==> config.mk <==
export PLATFORM = ihp-sg13g2
export DESIGN_NAME = data_demux_param
export DESIGN_NICKNAME = d
export VERILOG_FILES = /design/src/rtl/data_demux_param.sv
export SDC_FILE = /design/constraint.sdc
export NUM_CORES = 2
export LEC_CHECK = 0
export ABC_AREA = 1
export BUFFER_PORTS_ARGS = -buffer_cell sg13g2_buf_2
export CAP_MARGIN = 20
export CORE_UTILIZATION = 63
export DETAILED_ROUTE_END_ITERATION = 10
export PLACE_DENSITY = 0.88
export SYNTH_ARGS = -nofsm -noshare
export SYNTH_HDL_FRONTEND = slang
export SYNTH_SLANG_ARGS = --single-unit
export TNS_END_PERCENT = 1
==> constraint.sdc <==
create_clock -name clk -period 40.3 [get_ports clk]
set_input_delay 4.03 -clock clk [delete_from_list [all_inputs] [get_ports clk]]
set_output_delay 4.03 -clock clk [all_outputs]
set_load 0.02 [all_outputs]
==> src/rtl/data_demux_param.sv <==
// data_demux_param
// Collects Modbus register values addressed to this slave into a staging
// buffer and publishes them to the output channels only once the frame has
// been confirmed good by the CRC checker. A bad frame discards everything
// staged since the last decision. Committing sweeps one channel per clock so
// each channel's update pulse is a clean single-cycle event.

module data_demux_param #(
    parameter logic [7:0] SLAVE_ID    = 8'd1,
    parameter int          NUM_REG     = 30,
    parameter int          FIRST_IDX   = 1,
    parameter int          STALE_LIMIT = 1000000
) (
    input  logic                   clk,
    input  logic                   reset,
    input  logic [7:0]             adr,
    input  logic [7:0]             n_data,
    input  logic [15:0]            data_in,
    input  logic                   data_strb,
    input  logic                   crc_validate,
    input  logic                   crc_error,
    output logic [16*NUM_REG-1:0]  data_out,
    output logic [NUM_REG-1:0]     upd,
    output logic [15:0]            frame_cnt,
    output logic [15:0]            err_cnt,
    output logic                   stale
);

    // Channel index width; a single-channel build still needs one bit.
    localparam int IW = (NUM_REG > 1) ? $clog2(NUM_REG) : 1;

    // Stale counter just wide enough to hold STALE_LIMIT itself.
    localparam int SW_RAW = $clog2(STALE_LIMIT + 1);
    localparam int SW     = (SW_RAW > 0) ? SW_RAW : 1;

    localparam logic [SW-1:0] STALE_MAX = SW'(STALE_LIMIT);
    localparam logic [IW-1:0] LAST_CH   = IW'(NUM_REG - 1);

    // Register index window, 9 bits so FIRST_IDX+NUM_REG-1 never wraps.
    localparam logic [8:0] IDX_LO = 9'(FIRST_IDX);
    localparam logic [8:0] IDX_HI = 9'(FIRST_IDX + NUM_REG - 1);

    typedef enum logic {
        ST_IDLE   = 1'b0,
        ST_COMMIT = 1'b1
    } state_t;

    state_t                r_state;
    logic [IW-1:0]         r_chIdx;

    logic                  r_strbQ;
    logic                  r_valQ;
    logic                  r_errQ;

    logic [15:0]           r_stage [NUM_REG];
    logic [NUM_REG-1:0]    r_dirty;

    logic [16*NUM_REG-1:0] r_dataOut;
    logic [NUM_REG-1:0]    r_upd;
    logic [15:0]           r_frameCnt;
    logic [15:0]           r_errCnt;
    logic [SW-1:0]         r_staleCnt;

    logic                  w_strbRise;
    logic                  w_valRise;
    logic                  w_errRise;
    logic [8:0]            w_nData9;
    logic                  w_inRange;
    logic [IW-1:0]         w_relIdx;
    logic                  w_strbAccept;
    logic                  w_commitDone;

    assign w_strbRise = data_strb    & ~r_strbQ;
    assign w_valRise  = crc_validate & ~r_valQ;
    assign w_errRise  = crc_error    & ~r_errQ;

    assign w_nData9  = {1'b0, n_data};
    assign w_inRange = (w_nData9 >= IDX_LO) && (w_nData9 <= IDX_HI);
    assign w_relIdx  = IW'(w_nData9 - IDX_LO);

    // Staging is only open between frames; writes arriving mid-sweep belong
    // to no frame we can still decide on, so they are dropped.
    assign w_strbAccept = w_strbRise && (r_state == ST_IDLE) &&
                          (adr == SLAVE_ID) && w_inRange;

    assign w_commitDone = (r_state == ST_COMMIT) && (r_chIdx == LAST_CH);

    assign data_out  = r_dataOut;
    assign upd       = r_upd;
    assign frame_cnt = r_frameCnt;
    assign err_cnt   = r_errCnt;
    assign stale     = (r_staleCnt == STALE_MAX);

    // Remember last-cycle input levels so only rising edges act.
    always_ff @(posedge clk or posedge reset) begin
        if (reset) begin
            r_strbQ <= 1'b0;
            r_valQ  <= 1'b0;
            r_errQ  <= 1'b0;
        end else begin
            r_strbQ <= data_strb;
            r_valQ  <= crc_validate;
            r_errQ  <= crc_error;
        end
    end

    // Capture accepted register writes; a repeat write simply overwrites.
    always_ff @(posedge clk or posedge reset) begin
        if (reset) begin
            for (int k = 0; k < NUM_REG; k++) begin
                r_stage[k] <= '0;
            end
        end else if (w_strbAccept) begin
            r_stage[w_relIdx] <= data_in;
        end
    end

    // Frame decision FSM: IDLE tracks dirty channels and waits for the CRC
    // verdict, COMMIT walks every channel once and publishes the dirty ones.
    always_ff @(posedge clk or posedge reset) begin
        if (reset) begin
            r_state    <= ST_IDLE;
            r_chIdx    <= '0;
            r_dirty    <= '0;
            r_dataOut  <= '0;
            r_upd      <= '0;
            r_frameCnt <= '0;
            r_errCnt   <= '0;
        end else begin
            r_upd <= '0;
            case (r_state)
                ST_IDLE: begin
                    if (w_errRise) begin
                        // Bad frame wins even if validate rose in the same
                        // cycle; everything staged so far is discarded.
                        r_dirty <= '0;
                        if (r_errCnt != 16'hFFFF) begin
                            r_errCnt <= r_errCnt + 16'd1;
                        end
                    end else begin
                        if (w_strbAccept) begin
                            r_dirty[w_relIdx] <= 1'b1;
                        end
                        if (w_valRise) begin
                            r_state <= ST_COMMIT;
                            r_chIdx <= '0;
                        end
                    end
                end
                ST_COMMIT: begin
                    if (r_dirty[r_chIdx]) begin
                        r_dataOut[{r_chIdx, 4'b0000} +: 16] <= r_stage[r_chIdx];
                        r_dirty[r_chIdx]                    <= 1'b0;
                        r_upd[r_chIdx]                      <= 1'b1;
                    end
                    if (r_chIdx == LAST_CH) begin
                        r_state <= ST_IDLE;
                        r_chIdx <= '0;
                        if (r_frameCnt != 16'hFFFF) begin
                            r_frameCnt <= r_frameCnt + 16'd1;
                        end
                    end else begin
                        r_chIdx <= r_chIdx + 1'b1;
                    end
                end
                default: begin
                    r_state <= ST_IDLE;
                    r_chIdx <= '0;
                end
            endcase
        end
    end

    // Age since the last completed commit; comes out of reset already stale.
    always_ff @(posedge clk or posedge reset) begin
        if (reset) begin
            r_staleCnt <= STALE_MAX;
        end else if (w_commitDone) begin
            r_staleCnt <= '0;
        end else if (r_staleCnt != STALE_MAX) begin
            r_staleCnt <= r_staleCnt + 1'b1;
        end
    end

endmodule

==> ihp-sg13g2_excerpts/config.mk <==
# Some lines of ihp-sg13g2/config.mk
# A value set with ?= is a default, which the design's own settings replace.
export DONT_USE_CELLS += \
sg13g2_lgcp_1 \
sg13g2_sighold \
sg13g2_slgcp_1 \
sg13g2_dfrbp_2
export IO_PLACER_V ?= Metal2
export IO_PLACER_H ?= Metal3
export CORE_MARGIN ?= 17.5
export PLACE_DENSITY ?= 0.65
export MIN_ROUTING_LAYER    ?= Metal2
export MAX_ROUTING_LAYER    ?= Metal5
==> ihp-sg13g2_excerpts/tech.lef <==
# Some lines of ihp-sg13g2/lef/sg13g2_tech.lef
LAYER Metal1
  TYPE ROUTING ;
  DIRECTION HORIZONTAL ;
  PITCH 0.42 ;
  WIDTH 0.16 ;
END Metal1
LAYER Metal2
  TYPE ROUTING ;
  DIRECTION VERTICAL ;
  PITCH 0.48 ;
  WIDTH 0.20 ;
END Metal2
LAYER Metal3
  TYPE ROUTING ;
  DIRECTION HORIZONTAL ;
  PITCH 0.42 ;
  WIDTH 0.20 ;
END Metal3
LAYER Metal4
  TYPE ROUTING ;
  DIRECTION VERTICAL ;
  PITCH 0.48 ;
  WIDTH 0.20 ;
END Metal4
LAYER Metal5
  TYPE ROUTING ;
  DIRECTION HORIZONTAL ;
  PITCH 0.42 ;
  WIDTH 0.20 ;
END Metal5
# Some lines of ihp-sg13g2/lef/sg13g2_stdcell.lef
SITE CoreSite
  CLASS CORE ;
  SIZE 0.48 BY 3.78 ;
END CoreSite
==> ihp-sg13g2_excerpts/setRC.tcl <==
# Some lines of ihp-sg13g2/setRC.tcl
# kohm/um and pF/um, for estimates until the routed wires are extracted.
set_layer_rc -layer Metal2 -resistance 2.53519E-03 -capacitance 1.69121E-04
set_layer_rc -layer Metal3 -resistance 1.54329E-03 -capacitance 1.82832E-04
set_layer_rc -layer Metal4 -resistance 6.31424E-04 -capacitance 1.66454E-04
set_layer_rc -layer Metal5 -resistance 6.84051E-04 -capacitance 8.57431E-05
set_wire_rc -signal -resistance 2.07259E-03 -capacitance 1.73072E-04
set_wire_rc -clock -resistance 2.48603E-03 -capacitance 1.44812E-04
==> ihp-sg13g2_excerpts/cells.lib <==
/* Parts of the Liberty data used for synthesis and timing (excerpt, values as in the source). It
   holds, for a selection of cell families, the type with the most instances after synthesis. Some
   cells of the worst setup path after synthesis are included. Delay tables are given for some arcs
   of that path, cut to the rows and columns near its slews and loads. Further tables are examples,
   with their first few index points only. Everything else is left out. */
/* ihp-sg13g2/lib/sg13g2_stdcell_typ_1p20V_25C.lib */
library (sg13g2_stdcell_typ_1p20V_25C) {
  delay_model : table_lookup;
  capacitive_load_unit (1,pf);
  leakage_power_unit : "1pW";
  time_unit : "1ns";
  voltage_unit : "1V";
  nom_temperature : 25;
  nom_voltage : 1.2;
  operating_conditions (sg13g2_stdcell_typ_1p20V_25C) {
    process : 1;
    temperature : 25;
    voltage : 1.2;
  }
  power_lut_template (POWER_7x7ds1) {
    variable_1 : input_transition_time;
    variable_2 : total_output_net_capacitance;
  }
  lu_table_template (TIMING_DELAY_7x7ds1) {
    variable_1 : input_net_transition;
    variable_2 : total_output_net_capacitance;
  }
  power_lut_template (passive_POWER_7x1ds1) {
    variable_1 : input_transition_time;
  }
  cell (sg13g2_and3_1) {
    area : 12.7008;
    pin (X) {
      direction : "output";
      function : "(A*B*C)";
      timing () {
        related_pin : "B";
        timing_sense : positive_unate;
        timing_type : combinational;
        cell_fall (TIMING_DELAY_7x7ds1) {
          index_1 ("0.0966, 0.174");
          index_2 ("0.001, 0.0234");
          values ( \
            "0.102498, 0.161188", \
            "0.126763, 0.187159" \
          );
        }
      }
    }
    pin (A) {
      direction : "input";
      capacitance : 0.00253572;
    }
    pin (B) {
      direction : "input";
      capacitance : 0.00251441;
    }
    pin (C) {
      direction : "input";
      capacitance : 0.00252248;
    }
  }
  cell (sg13g2_buf_4) {
    area : 14.5152;
    pin (X) {
      direction : "output";
      function : "A";
      timing () {
        related_pin : "A";
        timing_sense : positive_unate;
        timing_type : combinational;
        cell_rise (TIMING_DELAY_7x7ds1) {
          index_1 ("0.0186, 0.0966");
          index_2 ("0.001, 0.0936");
          values ( \
            "0.0708627, 0.146472", \
            "0.112562, 0.189354" \
          );
        }
      }
    }
    pin (A) {
      direction : "input";
      capacitance : 0.00370215;
    }
  }
  cell (sg13g2_buf_8) {
    area : 23.5872;
    pin (X) {
      direction : "output";
      function : "A";
      timing () {
        related_pin : "A";
        timing_sense : positive_unate;
        timing_type : combinational;
        cell_rise (TIMING_DELAY_7x7ds1) {
          index_1 ("0.0186, 0.0966");
          index_2 ("0.001, 0.1872");
          values ( \
            "0.0558704, 0.128711", \
            "0.0936785, 0.167695" \
          );
        }
      }
    }
    pin (A) {
      direction : "input";
      capacitance : 0.00856578;
    }
  }
  cell (sg13g2_dfrbpq_1) {
    area : 48.9888;
    cell_leakage_power : 510.516;
    pin (Q) {
      direction : "output";
      function : "IQ";
    }
    pin (CLK) {
      direction : "input";
      capacitance : 0.00276968;
      internal_power () {
        rise_power (passive_POWER_7x1ds1) {
          index_1 ("0.0186, 0.0966");
          values ( \
            "0.0110468, 0.0106605" \
          );
        }
      }
    }
    pin (D) {
      direction : "input";
      capacitance : 0.00141962;
    }
    pin (RESET_B) {
      direction : "input";
      capacitance : 0.00508666;
    }
    ff (IQ,IQN) {
      clear : "RESET_B'";
      clocked_on : "CLK";
      next_state : "D";
    }
  }
  cell (sg13g2_inv_2) {
    area : 7.2576;
    pin (Y) {
      direction : "output";
      function : "!(A)";
      timing () {
        related_pin : "A";
        timing_sense : negative_unate;
        timing_type : combinational;
        cell_rise (TIMING_DELAY_7x7ds1) {
          index_1 ("0.0186, 0.0966");
          index_2 ("0.001, 0.0468");
          values ( \
            "0.0178818, 0.0843021", \
            "0.0336635, 0.126716" \
          );
        }
      }
    }
    pin (A) {
      direction : "input";
      capacitance : 0.00567488;
    }
  }
  cell (sg13g2_nand2_1) {
    area : 7.2576;
    cell_leakage_power : 81.2456;
    pin (Y) {
      direction : "output";
      function : "!(A*B)";
      internal_power () {
        related_pin : "B";
        rise_power (POWER_7x7ds1) {
          index_1 ("0.0186, 0.0966");
          index_2 ("0.001, 0.0234");
          values ( \
            "0.00191815, 0.00206323", \
            "0.00176814, 0.00192937" \
          );
        }
      }
    }
    pin (A) {
      direction : "input";
      capacitance : 0.00288593;
    }
    pin (B) {
      direction : "input";
      capacitance : 0.00297812;
    }
  }
  cell (sg13g2_nand2_2) {
    area : 10.8864;
    pin (Y) {
      direction : "output";
      function : "!(A*B)";
      timing () {
        related_pin : "A";
        timing_sense : negative_unate;
        timing_type : combinational;
        cell_fall (TIMING_DELAY_7x7ds1) {
          index_1 ("0.0186, 0.0966");
          index_2 ("0.001, 0.0468");
          values ( \
            "0.027759, 0.128487", \
            "0.0486642, 0.169885" \
          );
        }
      }
      timing () {
        related_pin : "B";
        timing_sense : negative_unate;
        timing_type : combinational;
        cell_fall (TIMING_DELAY_7x7ds1) {
          index_1 ("0.0186, 0.0966");
          index_2 ("0.001, 0.0468, 0.078");
          values ( \
            "0.0335398, 0.133185, 0.199677", \
            "0.0573555, 0.170153, 0.237361" \
          );
        }
      }
    }
    pin (A) {
      direction : "input";
      capacitance : 0.00559162;
    }
    pin (B) {
      direction : "input";
      capacitance : 0.00571313;
    }
  }
  cell (sg13g2_nand4_1) {
    area : 10.8864;
    pin (Y) {
      direction : "output";
      function : "!(A*B*C*D)";
      timing () {
        related_pin : "A";
        timing_sense : negative_unate;
        timing_type : combinational;
        cell_fall (TIMING_DELAY_7x7ds1) {
          index_1 ("0.0186, 0.0966, 0.174");
          index_2 ("0.001, 0.0234");
          values ( \
            "0.0571422, 0.23621", \
            "0.0832838, 0.269501", \
            "0.101703, 0.302745" \
          );
        }
      }
    }
    pin (A) {
      direction : "input";
      capacitance : 0.00287103;
    }
    pin (B) {
      direction : "input";
      capacitance : 0.00301034;
    }
    pin (C) {
      direction : "input";
      capacitance : 0.00302907;
    }
    pin (D) {
      direction : "input";
      capacitance : 0.00299934;
    }
  }
  cell (sg13g2_o21ai_1) {
    area : 9.072;
    cell_leakage_power : 126.64;
    pin (Y) {
      direction : "output";
      function : "!((A1+A2)*B1)";
    }
    pin (A1) {
      direction : "input";
      capacitance : 0.00337155;
    }
    pin (A2) {
      direction : "input";
      capacitance : 0.0033406;
    }
    pin (B1) {
      direction : "input";
      capacitance : 0.00320963;
    }
  }
}
Word-level counts from Yosys, hierarchy flattened:

Cells that the tools add are included.

* register bits after elaboration: 1081
* bits of input ports: 37
* output and inout bits: 543

* $add $sub $neg: 6
* magnitude comparators: 9
* equal/unequal tests: 10
* shifts and indexed selects: 2
* multiplexer cells: 29
* bitwise gates (word level): 12
* reduce and logical (&&, ||, !) cells: 14

Operators by type and width (count)
* $bwmux W480: 2
* $shift A16 B11 Y480 const A: 1
* $shiftx A16 B11 Y480: 1
* $mux W30: 5
* $bmux W16 S5: 1
* $demux W16 S5: 1
* $pmux W30 S2: 1
* $mux W16: 3
* $mux W20: 2
* $add A16 B1 Y16 const B: 2
* $ne A16 B16 Y1 const B: 2
* $and A30 B30 Y30: 1
* $not A30 Y30: 1
* $or A30 B30 Y30: 1
* $add A20 B1 Y20 const B: 1
* $eq A20 B20 Y1 const B: 1
* $ne A20 B20 Y1 const B: 1
* $mux W5: 3
* $ge A6 B6 Y1 const B: 2
* $lt A5 B6 Y1 const B: 2
* $not A5 Y6: 2
* $neg A9 Y11: 1
* $demux W1 S5: 2
* $ge A5 B1 Y1 const B: 2
* other kinds (20): 41

Longest topological paths before layout:

* depth after elaboration: 9
* gate-level depth with buffers: 20
* mapped depth without buffers: 15

Worst setup path after synthesis:

OpenSTA, ideal clock, no wires.

* path type: in2reg
* from: in n_data[1]
* to: reg r_dirty[10]
* setup time: 0.119 ns
* arrival time: 5.063 ns
* path slack: 35.118 ns
* cell stages on the path: 15
* path through: buf_4 nand2_2 inv_2 nand4_1 and3_1 buf_2 nand2_1 nand2_2 nand2_1 buf_8 nand2_2 buf_4 buf_4 nand2_1 nand2_1

* longest elaborated chain between the ends: 9

Ends and longest elaborated chain
* start, declared: RTL line 17 `input logic [7:0] n_data,`
* $sub A5 B1 Y5: RTL line 79 `assign w_relIdx = IW'(w_nData9 - IDX_LO);`
* $lt A5 B6 Y1 (not written as such) or $ge A5 B1 Y1 (tied branches): RTL line 142 `r_dirty[w_relIdx] <= 1'b1;`
* $logic_and A1 B1 Y1 (not written as such): RTL line 142
* $mux W1 (not written as such): RTL line 142
* $demux W1 S5: RTL line 142
* $or A30 B30 Y30 (no source line)
* $mux W30: RTL line 141 `if (w_strbAccept) begin`
* $mux W30: RTL line 133 `if (w_errRise) begin`
* $pmux W30 S2: RTL line 131 `case (r_state)`
* end signal, assigned: RTL line 136 `r_dirty <= '0;`
* end signal, assigned by index: RTL line 142
* end signal, assigned by index: RTL line 153 `r_dirty[r_chIdx] <= 1'b0;`
* end, declared: RTL line 56 `logic [NUM_REG-1:0] r_dirty;`

Several ways; a longest one is shown, not always the timed one. The select of a mux whose other input is x is not followed.
A chain may end at the register's enable or synchronous reset.

Cells and area after synthesis, for the excerpt's cell types:

Cells by type
* nand2_1: count 1934, total area 14036.2 um^2
* dfrbpq_1: count 1081, total area 52956.9 um^2
* o21ai_1: count 554, total area 5025.9 um^2
* buf_8: count 151, total area 3561.7 um^2
* buf_4: count 144, total area 2090.2 um^2
* nand2_2: count 33, total area 359.3 um^2
* inv_2: count 23, total area 166.9 um^2
* nand4_1: count 12, total area 130.6 um^2
* and3_1: count 2, total area 25.4 um^2
* types not in the excerpt (24): count 1554, total area 13627.3 um^2
* total: count 5488, total area 91980.3 um^2

Worst setup path after synthesis, arc by arc:

OpenSTA, ideal clock, no wires.

* path type: in2reg
* input arrival: 4.0300 ns

Arc by arc
* buf_4: pins A->X, transitions rise->rise, slew at the input 0.0000 ns, fanout 4, output load 0.0176 pF, arc delay 0.0744 ns, output arrival 4.1044 ns
* nand2_2: pins B->Y, transitions rise->fall, slew at the input 0.0342 ns, fanout 5, output load 0.0178 pF, arc delay 0.0759 ns, output arrival 4.1804 ns
* inv_2: pins A->Y, transitions fall->rise, slew at the input 0.0662 ns, fanout 4, output load 0.0122 pF, arc delay 0.0477 ns, output arrival 4.2281 ns
* nand4_1: pins A->Y, transitions rise->fall, slew at the input 0.0404 ns, fanout 2, output load 0.0054 pF, arc delay 0.1000 ns, output arrival 4.3280 ns
* and3_1: pins B->X, transitions fall->fall, slew at the input 0.1089 ns, fanout 1, output load 0.0026 pF, arc delay 0.1105 ns, output arrival 4.4385 ns
* buf_2: pins A->X, transitions fall->fall, slew at the input 0.0230 ns, fanout 4, output load 0.0114 pF, arc delay 0.0770 ns, output arrival 4.5156 ns
* nand2_1: pins A->Y, transitions fall->rise, slew at the input 0.0309 ns, fanout 2, output load 0.0115 pF, arc delay 0.0576 ns, output arrival 4.5731 ns
* nand2_2: pins A->Y, transitions rise->fall, slew at the input 0.0657 ns, fanout 3, output load 0.0085 pF, arc delay 0.0590 ns, output arrival 4.6321 ns
* nand2_1: pins A->Y, transitions fall->rise, slew at the input 0.0458 ns, fanout 1, output load 0.0087 pF, arc delay 0.0547 ns, output arrival 4.6868 ns
* buf_8: pins A->X, transitions rise->rise, slew at the input 0.0581 ns, fanout 10, output load 0.0330 pF, arc delay 0.0876 ns, output arrival 4.7744 ns
* nand2_2: pins B->Y, transitions rise->fall, slew at the input 0.0315 ns, fanout 1, output load 0.0036 pF, arc delay 0.0431 ns, output arrival 4.8176 ns
* buf_4: pins A->X, transitions fall->fall, slew at the input 0.0308 ns, fanout 9, output load 0.0270 pF, arc delay 0.0864 ns, output arrival 4.9040 ns
* buf_4: pins A->X, transitions fall->fall, slew at the input 0.0356 ns, fanout 10, output load 0.0284 pF, arc delay 0.0897 ns, output arrival 4.9937 ns
* nand2_1: pins A->Y, transitions fall->rise, slew at the input 0.0368 ns, fanout 1, output load 0.0029 pF, arc delay 0.0336 ns, output arrival 5.0272 ns
* nand2_1: pins A->Y, transitions rise->fall, slew at the input 0.0321 ns, fanout 1, output load 0.0014 pF, arc delay 0.0360 ns, output arrival 5.0632 ns

* arrival time: 5.0632 ns
* data required time: 40.1808 ns
* path slack: 35.1176 ns

==> metrics list <==
- Result of the run: finished with violations
- The checks that failed: fanout limit.
* Number of well-tap cells placed: 0
- The worst pin sits at a relative slew slack of 67.15%.
- The startpoint identified for the worst register-to-register timing path is r_chIdx[0].
- The post-route netlist has 14.36% of its cells at a drive strength greater than 1.
* Setup repair after global routing missed its margin: no
* Cell types with the largest area share after synthesis: dfrbpq_1, nand2_1, o21ai_1, buf_8, nand3_1
- Cell count of the worst hold path: 2
* Num Clock Sinks: 1081
- Count of mapped cells out of synthesis: 5488
* Length of routed Metal4 wiring: 26.11 mm
* Later-pin clock latency in the skew report: 0.42 ns
- STA classifies the critical path startpoint as an input pin.
- Leaving out fill and tap cells, the most frequent cells in the layout are nand2_1, dfrbpq_1, buf_1.
- Max-cap check violation count: 0
* Category of the most critical setup path: input pin to asynchronous set/reset pin
- Quantity of hold-fixing buffers added after cts: 0
* Cell area after layout: 0.1039 sq mm
* ANT nets after route: 0
- Commonest non-fill, non-tap cell in the layout: nand2_1
* Starting density of the core: 63.77%
- The number of different library cells used by synthesis comes to 33.
- The smallest clock period supported by the final layout is computed as 6.626 ns.
- For this run, the number of Yosys warnings is 1.
- Entering global routing, the biggest net connects 17 pins.
- Dominant cell type by area after synthesis: dfrbpq_1
* Setup total negative slack: 0 ns
- Congestion Overflow GR: 0
* VDD IR max: 0.0005333 V
- After clock tree synthesis, the setup repair step added 0 buffers.
- The number of nets in the synthesized netlist is 5525.
- Count of pins on the block boundary: 580
* Via count of the first global-routing pass: 42.95k
* Fin Clk Skew: 0.03350 ns
- After layout, the worst path uses 16.44% of the clock period.
- Cts repair resizes: 0
* Measured slew at the worst slew-check pin: 0.8238 ns
* WL Metal3: 100.4 mm
* Post-layout net count: 6526
- Die height: 417.1 microns
- After detailed routing, the average wire length per cell comes to 36.67 microns.
- In this run the critical register-to-register path is captured at data_out[361].
* Wire length of the first global-routing pass: 344.9 mm
- Pins over their fanout limit: 1
* Pins Over Slew Limit: 0
- The hold violation total from the final report is 0.
- H-Tree Depth: 5
- Capture endpoint of the worst hold path: r_stage[302]
- Full die area: 0.1740 sq mm
- Setup slack on the worst reg-to-reg path comes out at 36.37 ns.
* Pwr per Cell Area: 27.43 mW/mm^2
* Clock slew seen by the registers of the worst setup and hold paths: 0.02 ns
- Walking the worst path, the cells encountered are buf_2, inv_1, buf_1, buf_1, buf_1, buf_1, buf_1, buf_1, buf_1, buf_1, buf_1, buf_1.
- Data arrives at the worst endpoint at 6.83 ns.
- Wire length the detailed router placed on Metal2: 109.9 mm
* Worst path required time: 40.51 ns
- The initial antenna violation count came to 0.
* Worst hold-check path type: flop to flop
- Most repeated library cell on the critical path: buf_1
* Clock Root Buffer: buf_16
- Total routed wirelength: 238.3 mm
- Total leakage power: 3375 nW
* Slowest cell delay on critical path: 0.30 ns
- Detailed-route vias per instance: 7.057
- Quantity of I/O buffers inserted on ports: 579
- The floorplan has 100 rows.
- Remaining routing DRC violations: 0
- Each instance of the synthesized netlist takes up on average 16.76 sq um.
- Cells on worst reg2reg path: 18
- After synthesis the cells add up to 0.09198 sq mm.
- Number of DRC violations after detailed-routing iteration 0: 4288
- After detailed placement, the total cell area comes to 0.09510 sq mm.
- Max Clk Rate: 0.1509 GHz
- TritonCTS built the clock tree.
* All-Layer GR Usage: 16.95%
* Part of the Yosys area used for sequential elements: 57.57%
- For this block, the via count after detailed routing is 45.85k.
- The largest individual stage delay along the critical path comes from the cell buf_1.
* Synth Register Bits: 1081
* Initial DRT Pass Iterations: 5
- Half-perimeter wire length after detailed placement: 169.1 mm
* Share of the synthesized area in the top cell type: 57.57%
- Startpoint of the worst hold path: r_stage[302]
* Horizontal die dimension: 417.1 microns
- Counting along the longest clock path gives a buffer depth of 4.
* Core area: 0.1442 sq mm
- Along the worst path, the maximum fanout reaches 8.
- Setup violations remaining at the end of the flow were counted as 0.
- Endpoint kind of the worst setup timing path: asynchronous set/reset pin
- The congestion estimate from routability-driven global placement came to 0.5244.
- Number of clock buffers inserted by TritonCTS: 185
* Synth-to-layout area growth: 12.96%
* Number of diodes: 0
- After detailed routing, no signal wire sits above Metal5.
[power by group]
part / total (mW) / internal [mW] / switching [mW]
combinational: 0.287 / 0.0626 / 0.224
sequential: 1.52 / 1.50 / 0.0183
clock: 1.04 / 0.700 / 0.342
total: 2.85 / 2.26 / 0.585
[final cells by class]
class                   instances  area, sq um
flip-flops and latches       1081        52960
fillers                      5669        40340
multi-input cells            3707        30320
repair buffers               1261        10200
clock buffers                 194         8800
inverters                     253         1624
clock inverters                 1        5.443
[cells by family (layout without fill, tap and decap cells)]
| group | Yosys count | count (layout) | synth area share (%) |
|---|---|---|---|
| buffers and inverters | 700 | 1709 | 9.468 |
| XOR/XNOR | 23 | 23 | 0.3630 |
| AO/OA/AOI/OAI | 896 | 896 | 9.119 |
| AND/OR/NAND/NOR | 2788 | 2788 | 23.48 |
| flip-flops | 1081 | 1081 | 57.57 |
[worst max-delay path by stage]
stage               start       endpoint  cells after the start
floorplan           reset    data_out[0]                      1
global placement    reset  data_out[115]                     12
detailed placement  reset  data_out[115]                     12
CTS                 reset         upd[7]                     12
global route        reset         upd[7]                     12
finish              reset  data_out[348]                     12
[cells in the mapped netlist, drive strengths merged]
master / instances
a21o: 8
a21oi: 219
a221oi: 1
a22oi: 114
and2: 1
and3: 2
buf: 447
dfrbpq: 1081
inv: 253
nand2: 1967
nand2b: 20
nand3: 253
nand3b: 3
nand4: 12
nor2: 363
nor2b: 108
nor3: 54
nor4: 5
o21ai: 554
xnor2: 18
xor2: 5
[per-layer routing]
| metal | vias to the layer above | global-route usage [%] |
|---|---|---|
| Metal5 | - | 0.2496 |
| Metal1 | 20410 | - |
| Metal3 | 3458 | 25.45 |
| Metal4 | 132 | 2.341 |
| Metal2 | 21850 | 41.36 |
[stage by stage]
step	power (mW)	hold slack [ns]	worst slack [ns]	utilization, %	instances
4_1_cts	2.828	0.2865	33.79	72.04	6497
6_report	2.850	0.2844	33.67	72.04	6497
3_3_place_gp	1.791	0.2749	33.51	65.93	6302
3_5_place_dp	1.798	0.2787	33.40	65.93	6302
2_1_floorplan	1.822	0.2643	17.97	-	5488
5_1_grt	2.897	0.2985	33.60	72.04	6497
[registers in the layout (all words and copies together) (netlist names)]
signal      flops
data_out      480
r_stage       480
r_dirty        30
upd            30
r_staleCnt     20
err_cnt        16
frame_cnt      16
r_chIdx         5
r_errQ          1
r_state         1
r_strbQ         1
r_valQ          1
[worst max-delay path, delay by kind of cell]
kind	cells	cell delay (ns)
buffers and inverters	12	2.78
No activity file was read; power rests on OpenSTA's default activity.
